The PDK used here is ASAP7 with modified .lib files: the timing, capacitance and power values were changed, while the .lef, .gds and wire RC files are unchanged. All results below are for the modified .lib, and differ from what the original PDK gives.

<file path="config.mk">
export PLATFORM = asap7
export DESIGN_NAME = pipe_reset_sequencer
export DESIGN_NICKNAME = d
export VERILOG_FILES = /design/src/rtl/pipe_pkg.sv /design/src/rtl/reset_sync.sv /design/src/rtl/pipe_reset_sequencer.sv
export SDC_FILE = /design/constraint.sdc
export NUM_CORES = 1
export LEC_CHECK = 0
export BUFFER_PORTS_ARGS = -buffer_cell BUFx2_ASAP7_75t_R
export CORE_ASPECT_RATIO = 0.6
export CORE_UTILIZATION = 57
export CORNER = WC
export CTS_BUF_LIST = BUFx16f_ASAP7_75t_R
export DETAILED_ROUTE_END_ITERATION = 7
export GPL_TIMING_DRIVEN = 1
export HOLD_SLACK_MARGIN = 6.0
export PLACE_DENSITY_LB_ADDON = 0.2
export SLEW_MARGIN = 0
export SYNTH_ARGS = -nofsm -noshare
export SYNTH_HDL_FRONTEND = slang
export SYNTH_SLANG_ARGS = --single-unit
export WC_NLDM_LIB_FILES = /design/modified/asap7sc7p5t_AO_RVT_SS_nldm_211120.lib /design/modified/asap7sc7p5t_INVBUF_RVT_SS_nldm_220122.lib /design/modified/asap7sc7p5t_OA_RVT_SS_nldm_211120.lib /design/modified/asap7sc7p5t_SIMPLE_RVT_SS_nldm_211120.lib /design/modified/asap7sc7p5t_SEQ_RVT_SS_nldm_220123.lib
</file>
<file path="constraint.sdc">
# times in ps, capacitances in fF
create_clock -name clk -period 530 [get_ports clk]
set_input_delay 79.5 -clock clk [delete_from_list [all_inputs] [get_ports clk]]
set_output_delay 79.5 -clock clk [all_outputs]
set_load 3 [all_outputs]
</file>
<file path="src/rtl/pipe_pkg.sv">
// Shared definitions for the pipeline reset sequencer.
//   state_e  : sequencer FSM states (HOLD, RELEASE, RUN)
//   stage_e  : pipeline stage index, bit k of stage_rst resets stage k
//   DEF_*    : default parameter values used by the sequencer top
package pipe_pkg;

  typedef enum logic [1:0] {
    HOLD,
    RELEASE,
    RUN
  } state_e;

  typedef enum int unsigned {
    IF  = 0,
    ID  = 1,
    EX  = 2,
    MEM = 3,
    WB  = 4
  } stage_e;

  localparam int DEF_STAGES      = 5;
  localparam int DEF_HOLD_CYCLES = 4;
  localparam int DEF_GAP         = 1;
  localparam int DEF_CNT_W       = 32;

endpackage

</file>
<file path="src/rtl/reset_sync.sv">
// Two-flop reset synchronizer: asserts asynchronously, deasserts on the
// second rising clock edge after the raw reset falls.
//   clk_i   : destination clock
//   rst_i   : raw reset, asynchronous, active-high
//   rst_s_o : synchronized reset, active-high
module reset_sync (
  input  logic clk_i,
  input  logic rst_i,
  output logic rst_s_o
);

  logic [1:0] sync_q;

  // NOTE: the async set makes even a sub-cycle rst pulse land in both flops,
  // so a glitch always produces a full two-edge deassertion.
  always_ff @(posedge clk_i or posedge rst_i) begin
    if (rst_i) begin
      sync_q <= 2'b11;
    end else begin
      // NOTE: non-blocking so both flops sample their old values on the same edge.
      sync_q <= {sync_q[0], 1'b0};
    end
  end

  assign rst_s_o = sync_q[1];

endmodule

</file>
<file path="src/rtl/pipe_reset_sequencer.sv">
// Staged pipeline reset release. After the raw reset is synchronized and held
// for HOLD_CYCLES edges, stage resets are released from WB (highest bit) down
// to IF (bit 0), GAP+1 edges apart. One edge after IF is released the block
// enters RUN and counts run-time edges with a saturating counter.
//   clk       : single clock
//   rst       : raw reset, asynchronous, active-high
//   stage_rst : per-stage reset, active-high, bit k resets stage k
//   run       : high once every stage is released
//   busy      : high while holding or releasing
//   cycle_cnt : saturating count of edges spent in RUN
module pipe_reset_sequencer
  import pipe_pkg::*;
#(
  parameter int STAGES      = DEF_STAGES,
  parameter int HOLD_CYCLES = DEF_HOLD_CYCLES,
  parameter int GAP         = DEF_GAP,
  parameter int CNT_W       = DEF_CNT_W
) (
  input  logic              clk,
  input  logic              rst,
  output logic [STAGES-1:0] stage_rst,
  output logic              run,
  output logic              busy,
  output logic [CNT_W-1:0]  cycle_cnt
);

  localparam int HOLD_W = $clog2(HOLD_CYCLES + 1);
  localparam int GAP_W  = $clog2(GAP + 2);

  localparam logic [HOLD_W-1:0] HOLD_LAST = HOLD_W'(HOLD_CYCLES - 1);
  localparam logic [GAP_W-1:0]  GAP_LAST  = GAP_W'(GAP);

  logic rst_s;

  state_e             state_q,     state_d;
  logic [HOLD_W-1:0]  hold_q,      hold_d;
  logic [GAP_W-1:0]   gap_q,       gap_d;
  logic [STAGES-1:0]  stage_rst_q, stage_rst_d;
  logic               run_q,       run_d;
  logic               busy_q,      busy_d;
  logic [CNT_W-1:0]   cnt_q,       cnt_d;

  reset_sync u_reset_sync (
    .clk_i   (clk),
    .rst_i   (rst),
    .rst_s_o (rst_s)
  );

  always_ff @(posedge clk or posedge rst) begin
    if (rst) begin
      state_q     <= HOLD;
      hold_q      <= '0;
      gap_q       <= '0;
      stage_rst_q <= '1;
      run_q       <= 1'b0;
      busy_q      <= 1'b1;
      cnt_q       <= '0;
    end else begin
      state_q     <= state_d;
      hold_q      <= hold_d;
      gap_q       <= gap_d;
      stage_rst_q <= stage_rst_d;
      run_q       <= run_d;
      busy_q      <= busy_d;
      cnt_q       <= cnt_d;
    end
  end

  always_comb begin
    // NOTE: every signal gets its hold value first so no branch can infer a latch.
    state_d     = state_q;
    hold_d      = hold_q;
    gap_d       = gap_q;
    stage_rst_d = stage_rst_q;
    cnt_d       = cnt_q;

    case (state_q)
      HOLD: begin
        if (rst_s) begin
          hold_d = '0;
        end else if (hold_q == HOLD_LAST) begin
          // Released bits always form a cleared top segment, so a right shift
          // clears exactly the highest stage still held.
          stage_rst_d = stage_rst_q >> 1;
          gap_d       = '0;
          state_d     = RELEASE;
        end else begin
          hold_d = hold_q + HOLD_W'(1);
        end
      end

      RELEASE: begin
        // IF was released on the previous edge: enter RUN one edge later.
        if (stage_rst_q == '0) begin
          state_d = RUN;
        end else if (gap_q == GAP_LAST) begin
          stage_rst_d = stage_rst_q >> 1;
          gap_d       = '0;
        end else begin
          gap_d = gap_q + GAP_W'(1);
        end
      end

      RUN: begin
        if (cnt_q != '1) begin
          cnt_d = cnt_q + CNT_W'(1);
        end
      end

      default: begin
        state_d = HOLD;
      end
    endcase

    // Flag registers follow the next state so they change on the same edge.
    run_d  = (state_d == RUN);
    busy_d = (state_d != RUN);
  end

  assign stage_rst = stage_rst_q;
  assign run       = run_q;
  assign busy      = busy_q;
  assign cycle_cnt = cnt_q;

endmodule
</file>
<file path="asap7_excerpts/config.mk">
# From asap7/config.mk (excerpt)
# A value set with ?= is a default, which the design's own settings replace.
export DONT_USE_CELLS          = *x1p*_ASAP7* *xp*_ASAP7*
export DONT_USE_CELLS          += SDF* ICG*
export MIN_ROUTING_LAYER       ?= M2
export MIN_CLK_ROUTING_LAYER   ?= M4
export MAX_ROUTING_LAYER       ?= M7
</file>
<file path="asap7_excerpts/tech.lef">
# From asap7/lef/asap7_tech_1x_201209.lef (excerpt)
LAYER M1
  TYPE ROUTING ;
  DIRECTION VERTICAL ;
  PITCH 0.036 ;
  WIDTH 0.018 ;
END M1
LAYER M2
  TYPE ROUTING ;
  DIRECTION HORIZONTAL ;
  WIDTH 0.018 ;
  PITCH 0.045 0.036 ;
END M2
LAYER M3
  TYPE ROUTING ;
  DIRECTION VERTICAL ;
  PITCH 0.036 ;
  WIDTH 0.018 ;
END M3
LAYER M4
  TYPE ROUTING ;
  DIRECTION HORIZONTAL ;
  PITCH 0.048 ;
  WIDTH 0.024 ;
END M4
LAYER M5
  TYPE ROUTING ;
  DIRECTION VERTICAL ;
  PITCH 0.048 ;
  WIDTH 0.024 ;
END M5
LAYER M6
  TYPE ROUTING ;
  DIRECTION HORIZONTAL ;
  PITCH 0.064 ;
  WIDTH 0.032 ;
END M6
LAYER M7
  TYPE ROUTING ;
  DIRECTION VERTICAL ;
  PITCH 0.064 ;
  WIDTH 0.032 ;
  TYPE ROUTING ;
  DIRECTION VERTICAL ;
END M7
# From asap7/lef/asap7sc7p5t_28_R_1x_220121a.lef (excerpt)
SITE asap7sc7p5t
  CLASS CORE ;
  SIZE 0.054 BY 0.270 ;
END asap7sc7p5t
</file>
<file path="asap7_excerpts/setRC.tcl">
# From asap7/setRC.tcl (excerpt)
# Resistance in kohm and capacitance in fF, per um of wire. Final timing uses extracted values instead.
set_layer_rc -layer M2 -resistance 4.62311E-02 -capacitance 1.84542E-01
set_layer_rc -layer M3 -resistance 3.63251E-02 -capacitance 1.53955E-01
set_layer_rc -layer M4 -resistance 2.03083E-02 -capacitance 1.89434E-01
set_layer_rc -layer M5 -resistance 1.93005E-02 -capacitance 1.71593E-01
set_layer_rc -layer M6 -resistance 1.18619E-02 -capacitance 1.76146E-01
set_layer_rc -layer M7 -resistance 1.25311E-02 -capacitance 1.47030E-01
set_wire_rc -signal -resistance 3.23151E-02 -capacitance 1.73323E-01
set_wire_rc -clock -resistance 5.13971E-02 -capacitance 1.44549E-01
</file>
<file path="asap7_excerpts/modified/cells.lib">
/* modified .lib (not the original values) */
/* An excerpt, not the whole library; the values are the modified ones that the flow read. Cells:
   for some kinds of gate, the type with the most instances after synthesis of the first run. Some
   cells of the worst setup path after layout of the first run are included. Delay tables are given
   for some arcs of that path, cut to the rows and columns near its slews and loads. Where several
   tables fit an arc's edges, the slowest sets its delay; tables that set no delay on this path are
   left out. Further tables are examples, with their first few index points only. All files have the
   units and conditions of the first. Everything else is left out. */
/* /design/modified/asap7sc7p5t_AO_RVT_SS_nldm_211120.lib (modified) */
library (asap7sc7p5t_AO_RVT_SS_nldm_211120) {
  delay_model : table_lookup;
  capacitive_load_unit (1,ff);
  leakage_power_unit : "1pW";
  time_unit : "1ps";
  voltage_unit : "1V";
  nom_voltage : 0.63;
  lu_table_template (delay_template_7x7_x1) {
    variable_1 : input_net_transition;
    variable_2 : total_output_net_capacitance;
  }
  cell (AO21x1_ASAP7_75t_R) {
    area : 0.08748;
    leakage_power () {
      value : 1260.5;
    }
    pin (Y) {
      direction : output;
      function : "(A1 * A2) + (B)";
      timing () {
        related_pin : "A1";
        timing_sense : positive_unate;
        timing_type : combinational;
        cell_rise (delay_template_7x7_x1) {
          index_1 ("5, 10");
          index_2 ("0.72, 1.44, 2.88");
          values ( \
            "30.4177, 36.8904, 48.8156", \
            "31.9743, 38.4508, 50.3743" \
          );
        }
      }
    }
    pin (A1) {
      direction : input;
      capacitance : 0.617407;
    }
    pin (A2) {
      direction : input;
      capacitance : 0.633902;
    }
    pin (B) {
      direction : input;
      capacitance : 0.634969;
    }
  }
}
/* /design/modified/asap7sc7p5t_INVBUF_RVT_SS_nldm_220122.lib (modified) */
library (asap7sc7p5t_INVBUF_RVT_SS_nldm_211120) {
  lu_table_template (delay_template_7x7_x1) {
    variable_1 : input_net_transition;
    variable_2 : total_output_net_capacitance;
  }
  power_lut_template (power_template_7x7_x1) {
    variable_1 : input_transition_time;
    variable_2 : total_output_net_capacitance;
  }
  cell (BUFx6f_ASAP7_75t_R) {
    area : 0.1458;
    leakage_power () {
      value : 6845.83;
    }
    pin (Y) {
      direction : output;
      function : "A";
      timing () {
        related_pin : "A";
        timing_sense : positive_unate;
        timing_type : combinational;
        cell_rise (delay_template_7x7_x1) {
          index_1 ("5, 10, 20");
          index_2 ("2.88, 5.76, 11.52");
          values ( \
            "23.2029, 27.4831, 35.0772", \
            "25.352, 29.7051, 37.2359", \
            "29.482, 33.7265, 41.2564" \
          );
        }
      }
    }
    pin (A) {
      direction : input;
      capacitance : 1.00732;
    }
  }
  cell (INVx1_ASAP7_75t_R) {
    area : 0.04374;
    leakage_power () {
      value : 707.158;
    }
    pin (Y) {
      direction : output;
      function : "!A";
      timing () {
        related_pin : "A";
        timing_sense : negative_unate;
        timing_type : combinational;
        cell_rise (delay_template_7x7_x1) {
          index_1 ("5, 10, 20");
          index_2 ("0.72, 1.44, 2.88");
          values ( \
            "14.2085, 20.9113, 34.1465", \
            "16.7389, 23.4879, 36.7383", \
            "21.7503, 28.6412, 41.9213" \
          );
        }
      }
      internal_power () {
        related_pin : "A";
        rise_power (power_template_7x7_x1) {
          index_1 ("5, 10, 20");
          index_2 ("0.72, 1.44");
          values ( \
            "0.115054, 0.11683", \
            "0.111765, 0.114297", \
            "0.107997, 0.109747" \
          );
        }
      }
    }
    pin (A) {
      direction : input;
      capacitance : 0.630855;
    }
  }
}
/* /design/modified/asap7sc7p5t_OA_RVT_SS_nldm_211120.lib (modified) */
library (asap7sc7p5t_OA_RVT_SS_nldm_211120) {
  lu_table_template (delay_template_7x7_x1) {
    variable_1 : input_net_transition;
    variable_2 : total_output_net_capacitance;
  }
  cell (OA21x2_ASAP7_75t_R) {
    area : 0.10206;
    leakage_power () {
      value : 2470.72;
    }
    pin (Y) {
      direction : output;
      function : "(A1 * B) + (A2 * B)";
      timing () {
        related_pin : "A1";
        timing_sense : positive_unate;
        timing_type : combinational;
        cell_rise (delay_template_7x7_x1) {
          index_1 ("5, 10, 20");
          index_2 ("1.44, 2.88, 5.76");
          values ( \
            "26.5736, 31.6796, 40.5914", \
            "27.921, 33.034, 41.9487", \
            "30.959, 36.0476, 44.9691" \
          );
        }
      }
    }
    pin (A1) {
      direction : input;
      capacitance : 0.559175;
    }
    pin (A2) {
      direction : input;
      capacitance : 0.591787;
    }
    pin (B) {
      direction : input;
      capacitance : 0.579453;
    }
  }
}
/* /design/modified/asap7sc7p5t_SIMPLE_RVT_SS_nldm_211120.lib (modified) */
library (asap7sc7p5t_SIMPLE_RVT_SS_nldm_211120) {
  lu_table_template (delay_template_7x7_x1) {
    variable_1 : input_net_transition;
    variable_2 : total_output_net_capacitance;
  }
  power_lut_template (power_template_7x7_x1) {
    variable_1 : input_transition_time;
    variable_2 : total_output_net_capacitance;
  }
  cell (AND2x2_ASAP7_75t_R) {
    area : 0.08748;
    leakage_power () {
      value : 2416.55;
    }
    pin (Y) {
      direction : output;
      function : "(A * B)";
      timing () {
        related_pin : "A";
        timing_sense : positive_unate;
        timing_type : combinational;
        cell_rise (delay_template_7x7_x1) {
          index_1 ("5, 10");
          index_2 ("1.44, 2.88");
          values ( \
            "22.9486, 27.55", \
            "24.105, 28.7042" \
          );
        }
      }
    }
    pin (A) {
      direction : input;
      capacitance : 0.353522;
    }
    pin (B) {
      direction : input;
      capacitance : 0.387407;
    }
  }
  cell (NAND2x1_ASAP7_75t_R) {
    area : 0.08748;
    leakage_power () {
      value : 1611.44;
    }
    pin (Y) {
      direction : output;
      function : "(!A) + (!B)";
      timing () {
        related_pin : "A";
        timing_sense : negative_unate;
        timing_type : combinational;
        cell_rise (delay_template_7x7_x1) {
          index_1 ("5, 10");
          index_2 ("0.72, 1.44");
          values ( \
            "13.8885, 18.2924", \
            "15.414, 19.8557" \
          );
        }
      }
    }
    pin (A) {
      direction : input;
      capacitance : 1.01739;
    }
    pin (B) {
      direction : input;
      capacitance : 1.01689;
    }
  }
  cell (NOR2x1_ASAP7_75t_R) {
    area : 0.08748;
    leakage_power () {
      value : 2272.25;
    }
    pin (Y) {
      direction : output;
      function : "(!A * !B)";
    }
    pin (A) {
      direction : input;
      capacitance : 0.846185;
    }
    pin (B) {
      direction : input;
      capacitance : 0.860089;
    }
  }
  cell (NOR3x1_ASAP7_75t_R) {
    area : 0.16038;
    pin (Y) {
      direction : output;
      function : "(!A * !B * !C)";
      timing () {
        related_pin : "B";
        timing_sense : negative_unate;
        timing_type : combinational;
        cell_rise (delay_template_7x7_x1) {
          index_1 ("40, 80, 160");
          index_2 ("5.76, 11.52, 23.04, 46.08");
          values ( \
            "49.9819, 81.731, 144.997, 271.526", \
            "58.0949, 89.8734, 153.249, 279.608", \
            "69.911, 105.504, 168.704, 295.173" \
          );
        }
      }
    }
    pin (A) {
      direction : input;
      capacitance : 1.11299;
    }
    pin (B) {
      direction : input;
      capacitance : 1.07888;
    }
    pin (C) {
      direction : input;
      capacitance : 1.03827;
    }
  }
  cell (OR3x1_ASAP7_75t_R) {
    area : 0.08748;
    leakage_power () {
      value : 1550.24;
    }
    pin (Y) {
      direction : output;
      function : "(A) + (B) + (C)";
    }
    pin (A) {
      direction : input;
      capacitance : 0.554671;
    }
    pin (B) {
      direction : input;
      capacitance : 0.516012;
    }
    pin (C) {
      direction : input;
      capacitance : 0.516538;
    }
  }
  cell (OR5x1_ASAP7_75t_R) {
    area : 0.11664;
    pin (Y) {
      direction : output;
      function : "(A) + (B) + (C) + (D) + (E)";
      timing () {
        related_pin : "C";
        timing_sense : positive_unate;
        timing_type : combinational;
        cell_rise (delay_template_7x7_x1) {
          index_1 ("80, 160, 320");
          index_2 ("0.72, 1.44");
          values ( \
            "48.6244, 53.7708", \
            "63.2679, 68.8281", \
            "82.9839, 89.0873" \
          );
        }
      }
    }
    pin (A) {
      direction : input;
      capacitance : 0.487889;
    }
    pin (B) {
      direction : input;
      capacitance : 0.439086;
    }
    pin (C) {
      direction : input;
      capacitance : 0.437526;
    }
    pin (D) {
      direction : input;
      capacitance : 0.438819;
    }
    pin (E) {
      direction : input;
      capacitance : 0.476387;
    }
  }
  cell (TIEHIx1_ASAP7_75t_R) {
    area : 0.04374;
    leakage_power () {
      value : 1.89591;
    }
    pin (H) {
      direction : output;
      function : "1";
    }
  }
  cell (XNOR2x2_ASAP7_75t_R) {
    area : 0.16038;
    leakage_power () {
      value : 3739.15;
    }
    pin (Y) {
      direction : output;
      function : "(A * B) + (!A * !B)";
      timing () {
        related_pin : "B";
        timing_sense : negative_unate;
        timing_type : combinational;
        when : "!A";
        cell_fall (delay_template_7x7_x1) {
          index_1 ("10, 20, 40, 80");
          index_2 ("1.44, 2.88, 5.76");
          values ( \
            "67.7527, 74.9327, 86.492", \
            "71.6179, 78.7834, 90.3599", \
            "78.5477, 85.7249, 97.2905", \
            "88.439, 95.5748, 107.138" \
          );
        }
      }
      internal_power () {
        related_pin : "B";
        when : "!A";
        rise_power (power_template_7x7_x1) {
          index_1 ("5, 10, 20");
          index_2 ("1.44, 2.88");
          values ( \
            "0.432678, 0.438851", \
            "0.428719, 0.434762", \
            "0.424813, 0.430891" \
          );
        }
      }
    }
    pin (A) {
      direction : input;
      capacitance : 0.893169;
    }
    pin (B) {
      direction : input;
      capacitance : 0.850203;
    }
  }
}
/* /design/modified/asap7sc7p5t_SEQ_RVT_SS_nldm_220123.lib (modified) */
library (asap7sc7p5t_SEQ_RVT_SS_nldm_220123) {
  lu_table_template (delay_template_7x7) {
    variable_1 : input_net_transition;
    variable_2 : total_output_net_capacitance;
  }
  power_lut_template (passive_power_template_7x1) {
    variable_1 : input_transition_time;
  }
  cell (DFFASRHQNx1_ASAP7_75t_R) {
    area : 0.37908;
    leakage_power () {
      value : 4044.43;
    }
    pin (QN) {
      direction : output;
      function : "IQN";
      timing () {
        related_pin : "CLK";
        timing_sense : non_unate;
        timing_type : rising_edge;
        cell_fall (delay_template_7x7) {
          index_1 ("10, 20");
          index_2 ("1.44, 2.88, 5.76");
          values ( \
            "79.6499, 92.0025, 109.869", \
            "82.8498, 95.2067, 113.081" \
          );
        }
      }
    }
    pin (CLK) {
      direction : input;
      capacitance : 0.373225;
      internal_power () {
        when : "(!D * !RESETN * !SETN * !QN)";
        rise_power (passive_power_template_7x1) {
          index_1 ("5, 10, 20");
          values ( \
            "0.265335, 0.26337, 0.260258" \
          );
        }
      }
    }
    pin (D) {
      direction : input;
      capacitance : 0.453917;
    }
    pin (RESETN) {
      direction : input;
      capacitance : 0.605461;
    }
    pin (SETN) {
      direction : input;
      capacitance : 0.882713;
    }
    ff (IQN,IQNN) {
      clear : "!SETN";
      clocked_on : "CLK";
      next_state : "!D";
      preset : "!RESETN";
    }
  }
}
</file>
Results with the modified .lib:
======== Word level (Yosys, flattened, before mapping) ========
Cells that the tools add are included.
word-level totals
  bits of input ports ..................... 2
  flip-flop bits (word level) ............. 48
  output and inout port bits .............. 39
  memory bits (read-only) ................. 0
  logic and storage cells ................. 46
  memory bits (writable) .................. 0
  latch bits .............................. 0
  memories ................................ 0
operators by class
  add/subtract/negate cells ............... 3
  bitwise gates (word level) .............. 0
  multiplexer cells ....................... 16
  div/mod/pow operators ................... 0
  $mul .................................... 0
  equal/unequal tests ..................... 12
  reductions and logical operators ........ 7
  magnitude comparators ................... 0
  shifts and indexed selects .............. 0
operators by type and width
  kind                                                                    count
  32-bit by 1-bit adder with 32-bit output (second input constant)        1
  32-bit != test (second input constant)                                  1
  5-bit two-way mux                                                       4
  2-bit two-way mux                                                       7
  2-bit != test (second input constant)                                   5
  5-bit one-hot mux with 2 select lines                                   1
  3-bit two-way mux                                                       2
  2-bit one-hot mux with 3 select lines                                   1
  5-bit logical NOT                                                       1
  5-bit AND reduction                                                     1
  2-bit by 1-bit equality test with 1-bit output (second input constant)  2
  2-bit equality test (second input constant)                             2
  2-bit one-hot mux with 2 select lines                                   1
  2-bit AND reduction                                                     2
  4-bit AND reduction                                                     1
  3-bit by 1-bit adder with 3-bit output (second input constant)          1
  3-bit by 2-bit equality test with 1-bit output (second input constant)  1
  2-bit by 1-bit adder with 2-bit output (second input constant)          1
  2-bit logical NOT                                                       1
  2-bit by 1-bit != test with 1-bit output (second input constant)        1
  2-bit nonzero test                                                      1

======== Depth between registers and ports, before layout ========
Gate-level depths: netlist of the first run.
  word-level depth ........................ 5
  gate-level depth with buffers ........... 7

======== Modules after synthesis ========
A second synthesis of the first run with hierarchy kept.
unflattened totals
  cell total of the unflattened synthesis .. 239
  area total of the unflattened synthesis .. 36.217 µm²
modules (own cells, without submodules)
  module                times used  seq. area each (µm²)  area an instance (µm²)  cells an instance
  pipe_reset_sequencer  1           17.059                35.152                  232
  reset_sync            1           0.758                 1.064                   7

======== Worst setup path before layout of the first run ========
No wires, ideal clock.
  path type ............................... reg-to-reg
  start point ............................. register cnt_q[4], in the netlist cycle_cnt[4]
  end point ............................... register cnt_q[1], in the netlist cycle_cnt[1]
  data required time ...................... 518.3 ps
  setup time .............................. 11.7 ps
  slack ................................... 54.6 ps
  stages on the path, launching flop included .. 7
  arrival ................................. 463.7 ps
  cell sequence ........................... DFFASRHQNx1 > OR5x1 > OR4x1 > NOR3x1 > BUFx3 > OR3x1 > XNOR2x2
on the way
  longest elaborated chain between the ends .. 2
RTL lines
  what                                  RTL line                     RTL
  start, declared                       pipe_reset_sequencer.sv:41   logic [CNT_W-1:0] cnt_q, cnt_d;
  start signal, assigned                pipe_reset_sequencer.sv:65   cnt_q <= cnt_d;
  32-bit != test                        pipe_reset_sequencer.sv:105  if (cnt_q != '1) begin
  2-bit AND reduction (no source line)  n/a
Every way passes these cells.
A chain may end at the register's enable or synchronous reset.

======== Final worst setup path of the first run ========
  start point ............................. register cnt_q[3], in the netlist cycle_cnt[3]
  end point ............................... register cnt_q[17], in the netlist cycle_cnt[17]
on the way
  longest elaborated chain between the ends .. 2
  elaborated cells on any way between the ends .. 3
RTL lines
  what
  branches (longest 2 deep; another with 32-bit by 1-bit adder with 32-bit output)
Parallel ways; which one is timed is not known.

======== Cells and area after synthesis of the first run, for the excerpt's cell types ========
instances and area
  library cell      count  area (µm²)
  DFFASRHQNx1       47     17.817
  INVx1             47     2.056
  XNOR2x2           27     4.330
  OR3x1             21     1.837
  NOR2x1            8      0.700
  OR5x1             7      0.816
  OA21x2            7      0.714
  NAND2x1           7      0.612
  AND2x2            6      0.525
  AO21x1            6      0.525
  NOR3x1            3      0.481
  BUFx6f            1      0.146
  TIEHIx1           1      0.044
  other types (17)  48     5.103
  all cells         236    35.706

======== Cell delays on the worst setup path of the routed design of the first run ========
Loads are pin plus wire capacitance. Wire resistance can move a delay away from a plain table lookup.
start of the path
  path type ............................... reg-to-reg
  launch clock arrival .................... 62.6 ps
arcs
  library cell  timing arc  edge in and out  wire delay to the input (ps)  slew at the input (ps)  output load (fF)  arc delay (ps)  arrival at the output (ps)
  DFFASRHQNx1   CLK->QN     rise->fall       0.0                           17.9                    3.31              97.1            159.7
  OR5x1         A->Y        fall->fall       0.2                           56.5                    4.17              93.2            253.1
  OR4x1         C->Y        fall->fall       0.7                           63.1                    3.65              85.0            338.8
  NOR3x1        B->Y        fall->rise       0.2                           52.7                    11.86             85.4            424.4
  OR5x1         C->Y        rise->rise       0.8                           159.8                   0.92              64.8            490.0
  XNOR2x2       B->Y        rise->fall       0.0                           23.4                    0.55              68.4            558.4
end of the path
  arrival ................................. 558.4 ps
  data required time ...................... 584.1 ps
  slack ................................... 25.7 ps

Results with the modified .lib:
==> metrics.cfg, run 1 <==
[run_status]
outcome=finished, final reports clean

[final_layout]
stdcell_area_um2=43.8
antenna_cells=0
n_fill_cell=328
nets=332
layout-drive-gt1-share=0.320
area_delta_synth_final_pct=22.6
final_cells=375
final_cell_mix=DFFASRHQNx1, TIEHIx1, INVx1, BUFx2, XNOR2x2
multi_input_area_um2=15.3
regArea_um2=17.8

[synthesis]
ys_top_cells_by_area=DFFASRHQNx1, XNOR2x2, INVx1
yosys.area.top_type=DFFASRHQNx1
synth_top_area_frac=0.499
syn_area_um2=35.7
yosysWarnings=1
synth.avg_cell_area_um2=0.151
synth_cell_type_count=30
netlist_instances=236
ys_ff_latch=47
yosysSeqAreaShare=0.499

[clock_network]
path_clk_slew_ps=18
cts.sinks=47
htree_levels=2
cts_inserted_buffers=5
ctsResizeCount=0
clock_path_buffers=2
cts_root_buffer=BUFx16f
clk_latency_ps=63
cts_hold_buf=0
cts_tree=built
postCtsSetupBuffers=0

[global_routing]
grt_max_degree=37
grt_pass1_vias=2202
grt_pass1_wl_um=1030
grt.total_usage=0.0801
overflow=0

[floorplan]
num_rows=22
die_h_um=8.13
start_util=0.592
core-area_um2=60.3
io_pins=41
dieArea_um2=99.3
die_w_um=12.2

[timing]
timing.max_slew.rel_slack=0.321
worst_slew_pin_slew_ps=217
skew_ps=4.07
fmax_mhz=1980
finalHoldViolations=0
period_share=0.952
final.min_clock_period_ps=504
setup-violations-final=0
rsz0062_at_grt=no
setup_tns_ps=0
finalMaxSlewViolations=0

[detailed_routing]
drtIter0Drc=78
routed_wl_um=633
via_per_inst=6.64
dr_total_vias=2489
routedWlPerCell_um=1.69
first_pass_iters=3
drc=0
antenna_left=0

[critical_path]
cp_max_fo=18
rrSetupSlack_ps=26
slowest_stage=DFFASRHQNx1
required_ps=584
critPathLaunchType=flip-flop
cp_data_arrival_time_ps=558
critPathCapture=cycle_cnt[17]$_DFFE_PP0P_
cp.depth=5
timing.rr.start=cycle_cnt[3]$_DFFE_PP0P_
critical_path_class=flip-flop to flip-flop
rr_endpoint=cycle_cnt[17]$_DFFE_PP0P_
worst_path_most_repeated_cell=OR5x1
slowest_delay_ps=97
cp_num_buf_inv=0
r2r.worst_path.cells=5
critPathLaunch=cycle_cnt[3]$_DFFE_PP0P_
crit_family=simple AND/OR/NAND/NOR gates
worstPathCellList=OR5x1, OR4x1, NOR3x1, OR5x1, XNOR2x2
worst_setup_path_end_kind=flip-flop

[worst_hold_path]
min-delay-start=u_reset_sync.sync_q[0]$_DFF_PP1_
hold_class=flip-flop to flip-flop

[power_and_ir_drop]
leakage_nw=535
cellPowerDensity_mw_per_mm2=5930
ir_drop_mv=3.09

[place]
place_area_um2=42.0
place_inst=367
port_buffers=40
dpl.hpwl_um=483
gp_congestion=0.559

[flow_run]
maxCapViolCount=0

logic make-up (layout without fill, tap and decap cells):
group                     count (synthesis)  count (layout)  share of synthesized area
AOI/OAI and AO/OA                        18              18                     0.0543
xor gates and xnor gates                 29              29                      0.131
buffers and inverters                    52             101                     0.0706
DFF                                      47              47                      0.499
other                                     2              48                    0.00245
and+or+nand+nor                          88              88                      0.243
per-stage QoR:
step	total power, mW	worst slack [ps]	hold WS, ps	util
after floorplan	0.170	54.6	65.5	-
after global placement	0.181	41.0	66.1	0.696
after detailed placement	0.182	34.5	66.2	0.696
after CTS	0.260	31.7	65.4	0.726
after global routing	0.267	11.9	69.8	0.726
final	0.260	25.7	65.7	0.726
cell usage after synthesis (all sizes together):
cell type and count:
AND3 2, AOI21 3, OAI21 1, AND5 1
NOR3 3, DFFASRHQN 47, INV 48, TIELO 1
AND4 2, NAND3 1, OA21 7, XNOR2 29
TIEHI 1, OR4 23, NAND2 7, OR3 21
BUF 4, AO21 6, AND2 6, NOR2 8
OR2 7, OR5 7, AO31 1
registers in the layout (all words and copies together) (netlist names):
signal	cells
cycle_cnt	32
state_q	1
stage_rst	5
run	1
u_reset_sync.sync_q	2
busy	1
gap_q	2
hold_q	3
layout make-up:
class | count | area share
Sequential cell | 47 | 0.407
Multi-Input combinational cell | 135 | 0.349
Timing Repair Buffer | 45 | 0.0766
Inverter | 48 | 0.0490
Tie cell | 48 | 0.0480
Clock buffer | 5 | 0.0366
Tap cell | 44 | 0.0293
Clock inverter | 3 | 0.00466
where the power goes:
group | switching [mW] | leakage, nW | total, mW | internal, mW
Sequential | 0.0120 | 95.3 | 0.103 | 0.0909
Clock | 0.0290 | 45.6 | 0.0785 | 0.0495
Combinational | 0.0377 | 394 | 0.0781 | 0.0400
worst register-to-register path: stages (launching register included):
cell and delay, ps:
DFFASRHQNx1 97, OR5x1 93, OR4x1 86, NOR3x1 86
OR5x1 66, XNOR2x2 68
metal layers:
layer | wire length (um) | vias up | share of wire | global-route usage
M4 | 90 | 27 | 0.14 | 0.0290
M5 | 16 | 0 | 0.025 | 0.0221
M2 | 252 | 1362 | 0.40 | 0.216
M3 | 272 | 188 | 0.43 | 0.132
M6 | 0 | 0 | 0 | 0
M7 | 0 | - | 0 | 0
M1 | - | 912 | - | -
worst min path at each step:
stage                                       end  slack [ps]  cells past startpoint
2_1_floorplan  u_reset_sync.sync_q[1]$_DFF_PP1_          65                      1
5_1_grt        u_reset_sync.sync_q[1]$_DFF_PP1_          70                      1
3_3_place_gp   u_reset_sync.sync_q[1]$_DFF_PP1_          66                      1
4_1_cts        u_reset_sync.sync_q[1]$_DFF_PP1_          65                      1
3_5_place_dp   u_reset_sync.sync_q[1]$_DFF_PP1_          66                      1
6_report       u_reset_sync.sync_q[1]$_DFF_PP1_          66                      1
(Power assumes the default switching activity.)
==> run 2: changes to the inputs <==
--- a/config.mk
+++ b/config.mk
@@ -7,7 +7,7 @@
 export LEC_CHECK = 0
 export BUFFER_PORTS_ARGS = -buffer_cell BUFx2_ASAP7_75t_R
 export CORE_ASPECT_RATIO = 0.6
-export CORE_UTILIZATION = 57
+export CORE_UTILIZATION = 55
 export CORNER = WC
 export CTS_BUF_LIST = BUFx16f_ASAP7_75t_R
 export DETAILED_ROUTE_END_ITERATION = 7
Results with the modified .lib:
==> metrics.cfg, run 2 (same netlist as run 1, synthesis figures left out) <==
[clock_network]
cts_root_buffer=BUFx16f
cts_hold_buf=0  ; unchanged
ctsResizeCount=0  ; unchanged
postCtsSetupBuffers=0  ; unchanged
cts_inserted_buffers=5  ; unchanged
cts_tree=built
htree_levels=2  ; unchanged
clk_latency_ps=62  ; about the same
clock_path_buffers=2  ; unchanged
path_clk_slew_ps=17  ; about the same
cts.sinks=47  ; unchanged

[global_routing]
grt_pass1_wl_um=1040  ; +1.6%
grt_max_degree=25  ; -32%
grt.total_usage=0.0797  ; -0.000435
overflow=0  ; unchanged
grt_pass1_vias=2198  ; -0.18%

[detailed_routing]
drt-m2-wl_um=260  ; +3.2%
antenna_left=0  ; unchanged
wl_m4_um=91  ; +1.1%
drc=0  ; unchanged
via_per_inst=6.48  ; -2.3%
routed_wl_um=639  ; +0.95%
routedWlPerCell_um=1.70  ; +0.95%
m3WireLength_um=273  ; +0.37%
dr_total_vias=2431  ; -2.3%
first_pass_iters=4  ; +1
drtIter0Drc=49  ; -37%

[power_and_ir_drop]
ir_drop_mv=2.93  ; -5.2%
leakage_nw=535  ; about the same
power_mw=0.256  ; -1.2%
cellPowerDensity_mw_per_mm2=5860  ; -1.1%

[final_layout]
nets=332  ; unchanged
layout-drive-gt1-share=0.314  ; -0.00604
area_delta_synth_final_pct=22.5
final_common_cell=INVx1
final_cell_mix=INVx1, DFFASRHQNx1, TIEHIx1, BUFx2, XNOR2x2
antenna_cells=0  ; unchanged
largest_register_ffs=32  ; unchanged

[floorplan]
dieArea_um2=102  ; +2.9%
die_w_um=12.4  ; +1.5%
io_pins=41  ; unchanged
die_h_um=8.24  ; +1.4%
core-area_um2=61.6  ; +2.1%
start_util=0.580  ; -0.0123
num_rows=22  ; unchanged

[timing]
timing.max_slew.rel_slack=0.512  ; +0.190
final.min_clock_period_ps=495  ; -9.78 ps
finalWorstSetupSlack_ps=35.5  ; +9.78 ps
fmax_mhz=2020  ; +2.0%
setup_tns_ps=0  ; unchanged
holdWs_ps=65.9  ; +0.148 ps
rsz0062_at_grt=no
skew_ps=3.57  ; -0.498 ps
finalHoldViolations=0  ; unchanged
worst_slew_pin_slew_ps=156  ; -60.8 ps
setup-violations-final=0  ; unchanged
period_share=0.933  ; -0.0184
finalMaxSlewViolations=0  ; unchanged

[critical_path]
slowest_delay_ps=96  ; about the same
cp_num_buf_inv=1  ; +1
worst_setup_path_end_kind=flip-flop
cp_max_fo=14  ; -4
worst_path_most_repeated_cell=OR5x1
crit_family=simple AND/OR/NAND/NOR gates
critical_path_class=flip-flop to flip-flop
slowest_stage=DFFASRHQNx1
worstPathCellList=OR5x1, OR4x1, NOR3x1, BUFx3, OR5x1, XNOR2x2
required_ps=584  ; about the same
critPathLaunchType=flip-flop
cp_data_arrival_time_ps=548  ; -10 ps

[place]
gp_congestion=0.543  ; -2.8%
place_ws_ps=39.7  ; +5.30 ps
port_buffers=40  ; unchanged
dpl.hpwl_um=497  ; +2.8%

[flow_run]
maxCapViolCount=0  ; unchanged

[run_status]
outcome=finished, final reports clean

[worst_hold_path]
hold_class=flip-flop to flip-flop

==> run 2: cell count changes in the layout (fill, tap and decap cells not counted) <==
cell / change
INVx4: -1
INVx1: +2
INVx2: -1
==> run 2: final cells by class <==
cell class                 count  area [um2]
clock buffer                   5        1.60
clock inverter                 3       0.146
fill                         334        17.9
inverter                      48        2.14
multi-input combinational    135        15.3
sequential                    47        17.8
tap                           44        1.28
tie                           48        2.10
timing repair buffer          45        3.35
==> run 2: per-layer routing <==
metal | GRT usage | up-vias | part of all wire
M3 | 0.130 | 191 | 0.43
M2 | 0.212 | 1305 | 0.41
M5 | 0.0171 | 0 | 0.022
M6 | 0 | 0 | 0
M1 | - | 910 | -
M4 | 0.0372 | 25 | 0.14
M7 | 0 | - | 0
==> run 2: final timing paths <==
| check | start | end | slack (ps) | depth (start not counted) |
|---|---|---|---|---|
| max | cycle_cnt[3]$_DFFE_PP0P_ | cycle_cnt[17]$_DFFE_PP0P_ | 35 | 6 |
| min | u_reset_sync.sync_q[0]$_DFF_PP1_ | u_reset_sync.sync_q[1]$_DFF_PP1_ | 66 | 1 |
| max reg2reg | cycle_cnt[3]$_DFFE_PP0P_ | cycle_cnt[17]$_DFFE_PP0P_ | 35 | 6 |
| min reg2reg | u_reset_sync.sync_q[0]$_DFF_PP1_ | u_reset_sync.sync_q[1]$_DFF_PP1_ | 66 | 1 |
| max in group asynchronous | rst | cycle_cnt[10]$_DFFE_PP0P_ | 319 | 3 |
| min in group asynchronous | rst | hold_q[1]$_DFFE_PP0P_ | 69 | 2 |
==> run 2: report_power, final <==
group | switching, mW | total, mW | internal [mW]
logic | 0.0373 | 0.0777 | 0.0400
clock network | 0.0270 | 0.0758 | 0.0488
registers | 0.0118 | 0.103 | 0.0910
==> run 2: through the flow <==
stage | cells | utilization | cell area [um2]
6_report | 375 | 0.710 | 43.7
5_1_grt | 375 | 0.710 | 43.7
3_3_place_gp | 367 | 0.682 | 42.0
3_5_place_dp | 367 | 0.682 | 42.0
2_1_floorplan | 282 | - | 37.7
4_1_cts | 375 | 0.710 | 43.7
==> run 3: changes to the inputs <==
==> constraint.sdc (replaced) <==
# times in ps, capacitances in fF
create_clock -name clk -period 630 [get_ports clk]
set_input_delay 94.5 -clock clk [delete_from_list [all_inputs] [get_ports clk]]
set_output_delay 94.5 -clock clk [all_outputs]
set_load 3 [all_outputs]
Results with the modified .lib:
==> metrics.cfg, run 3 (same netlist as run 1, synthesis figures left out) <==
[floorplan]
die_h_um=8.24  ; unchanged
start_util=0.580  ; unchanged
dieArea_um2=102  ; unchanged
die_w_um=12.4  ; unchanged
io_pins=41  ; unchanged
num_rows=22  ; unchanged
core-area_um2=61.6  ; unchanged

[critical_path]
required_ps=683  ; +99 ps
rrSetupSlack_ps=114  ; +79 ps
timing.rr.start=cycle_cnt[4]$_DFFE_PP0P_
rr_endpoint=cycle_cnt[17]$_DFFE_PP0P_
cp_data_arrival_time_ps=569  ; +20 ps
critPathLaunchType=flip-flop
critical_path_class=flip-flop to flip-flop
cp_max_fo=18  ; +4
r2r.worst_path.cells=5  ; -1
worst_setup_path_end_kind=flip-flop

[clock_network]
cts.sinks=47  ; unchanged
cts_hold_buf=0  ; unchanged
postCtsSetupBuffers=0  ; unchanged
ctsResizeCount=0  ; unchanged
htree_levels=2  ; unchanged
clk_latency_ps=63  ; about the same
path_clk_slew_ps=17  ; about the same
clock_path_buffers=2  ; unchanged
cts_root_buffer=BUFx16f
cts_tree=built
cts_inserted_buffers=5  ; unchanged

[global_routing]
grt_max_degree=28  ; +12%
grt.total_usage=0.0780  ; -0.00172
overflow=0  ; unchanged
grt_pass1_wl_um=1020  ; -2.3%
grt_pass1_vias=2130  ; -3.1%

[detailed_routing]
antenna_left=0  ; unchanged
via_per_inst=6.74  ; +3.9%
routed_wl_um=650  ; +1.7%
routedWlPerCell_um=1.75  ; +2.8%
drtIter0Drc=74  ; +51%
first_pass_iters=5  ; +1
drc=0  ; unchanged
dr_total_vias=2499  ; +2.8%

[final_layout]
final_cell_mix=INVx1, DFFASRHQNx1, TIEHIx1, BUFx2, XNOR2x2
nets=328  ; -1.2%
n_fill_cell=354  ; +6.0%
antenna_cells=0  ; unchanged
stdcell_area_um2=43.4  ; -0.80%
fin_util=0.704  ; -0.00568
final_common_cell=INVx1
area_delta_synth_final_pct=21.5
layout-drive-gt1-share=0.306  ; -0.00839
largest_register_ffs=32  ; unchanged

[worst_hold_path]
min_to=u_reset_sync.sync_q[1]$_DFF_PP1_
min-delay-start=u_reset_sync.sync_q[0]$_DFF_PP1_
hold_depth=1  ; unchanged
hold_class=flip-flop to flip-flop

[timing]
rsz0062_at_grt=no
setup_tns_ps=0  ; unchanged
fmax_mhz=1940  ; -4.1%
worst_slew_pin_slew_ps=172  ; +15.5 ps
period_share=0.818  ; -0.115
finalMaxSlewViolations=0  ; unchanged
timing.max_slew.rel_slack=0.463  ; -0.0483
finalHoldViolations=0  ; unchanged
skew_ps=4.41  ; +0.832 ps
final.min_clock_period_ps=516  ; +21.0 ps
setup-violations-final=0  ; unchanged

[power_and_ir_drop]
leakage_nw=524  ; -2.1%
ir_drop_mv=2.51  ; -14%
cellPowerDensity_mw_per_mm2=4960  ; -15%

[flow_run]
maxCapViolCount=0  ; unchanged

[place]
dpl.hpwl_um=502  ; +1.0%
place_area_um2=41.6  ; -0.83%
gp_congestion=0.551  ; +1.4%
port_buffers=40  ; unchanged

[run_status]
outcome=finished, final reports clean

-- run 3: cell types whose count changed in the layout (fill, tap and decap cells not counted), sizes merged --
cell / delta
BUF: -4
-- run 3: metrics by stage --
stage | setup slack [ps] | hold slack, ps | std cells | power, mW
after floorplan | 155 | 65.5 | 282 | 0.143
after global placement | 136 | 65.8 | 363 | 0.151
after detailed placement | 127 | 68.8 | 363 | 0.152
after CTS | 120 | 67.7 | 371 | 0.216
after global routing | 106 | 70.8 | 371 | 0.221
final | 114 | 67.8 | 371 | 0.215
-- run 3: worst max-delay path by stage --
stage | startpoint | endpoint | slack, ps | cells past startpoint
final | cycle_cnt[4]$_DFFE_PP0P_ | cycle_cnt[17]$_DFFE_PP0P_ | 114 | 5
after global routing | cycle_cnt[4]$_DFFE_PP0P_ | cycle_cnt[17]$_DFFE_PP0P_ | 106 | 5
after CTS | cycle_cnt[4]$_DFFE_PP0P_ | cycle_cnt[17]$_DFFE_PP0P_ | 120 | 5
after detailed placement | cycle_cnt[4]$_DFFE_PP0P_ | cycle_cnt[17]$_DFFE_PP0P_ | 127 | 5
after global placement | cycle_cnt[4]$_DFFE_PP0P_ | cycle_cnt[17]$_DFFE_PP0P_ | 136 | 5
after floorplan | cycle_cnt[4]$_DFFE_PP0P_ | cycle_cnt[1]$_DFFE_PP0P_ | 155 | 6
-- run 3: power by group --
group          switching (mW)  internal (mW)  total [mW]
clock                  0.0230         0.0410      0.0641
combinational          0.0295         0.0328      0.0626
sequential             0.0118         0.0765      0.0885
-- run 3: cell type report --
cell class / count / area, um2 / area share
sequential: 47 / 17.8 / 0.411
multi-input combinational: 135 / 15.3 / 0.352
timing repair buffer: 41 / 3.00 / 0.0692
inverter: 48 / 2.14 / 0.0494
tie: 48 / 2.10 / 0.0484
clock buffer: 5 / 1.60 / 0.0370
tap: 44 / 1.28 / 0.0296
clock inverter: 3 / 0.146 / 0.00336
-- run 3: critical path, cell delays in order, from the launching register on --
cell	delay, ps
DFFASRHQNx1	97
OR5x1	96
OR4x1	88
NOR3x1	90
OR5x1	66
XNOR2x2	69
-- run 3: metal layers --
metal	part of all wire	GRT usage	wire [um]	up-vias
M1	-	-	-	903
M2	0.38	0.202	248	1355
M3	0.44	0.133	287	214
M4	0.15	0.0345	98	27
M5	0.023	0.0171	15	0
M6	0	0	0	0
M7	0	0	0	-
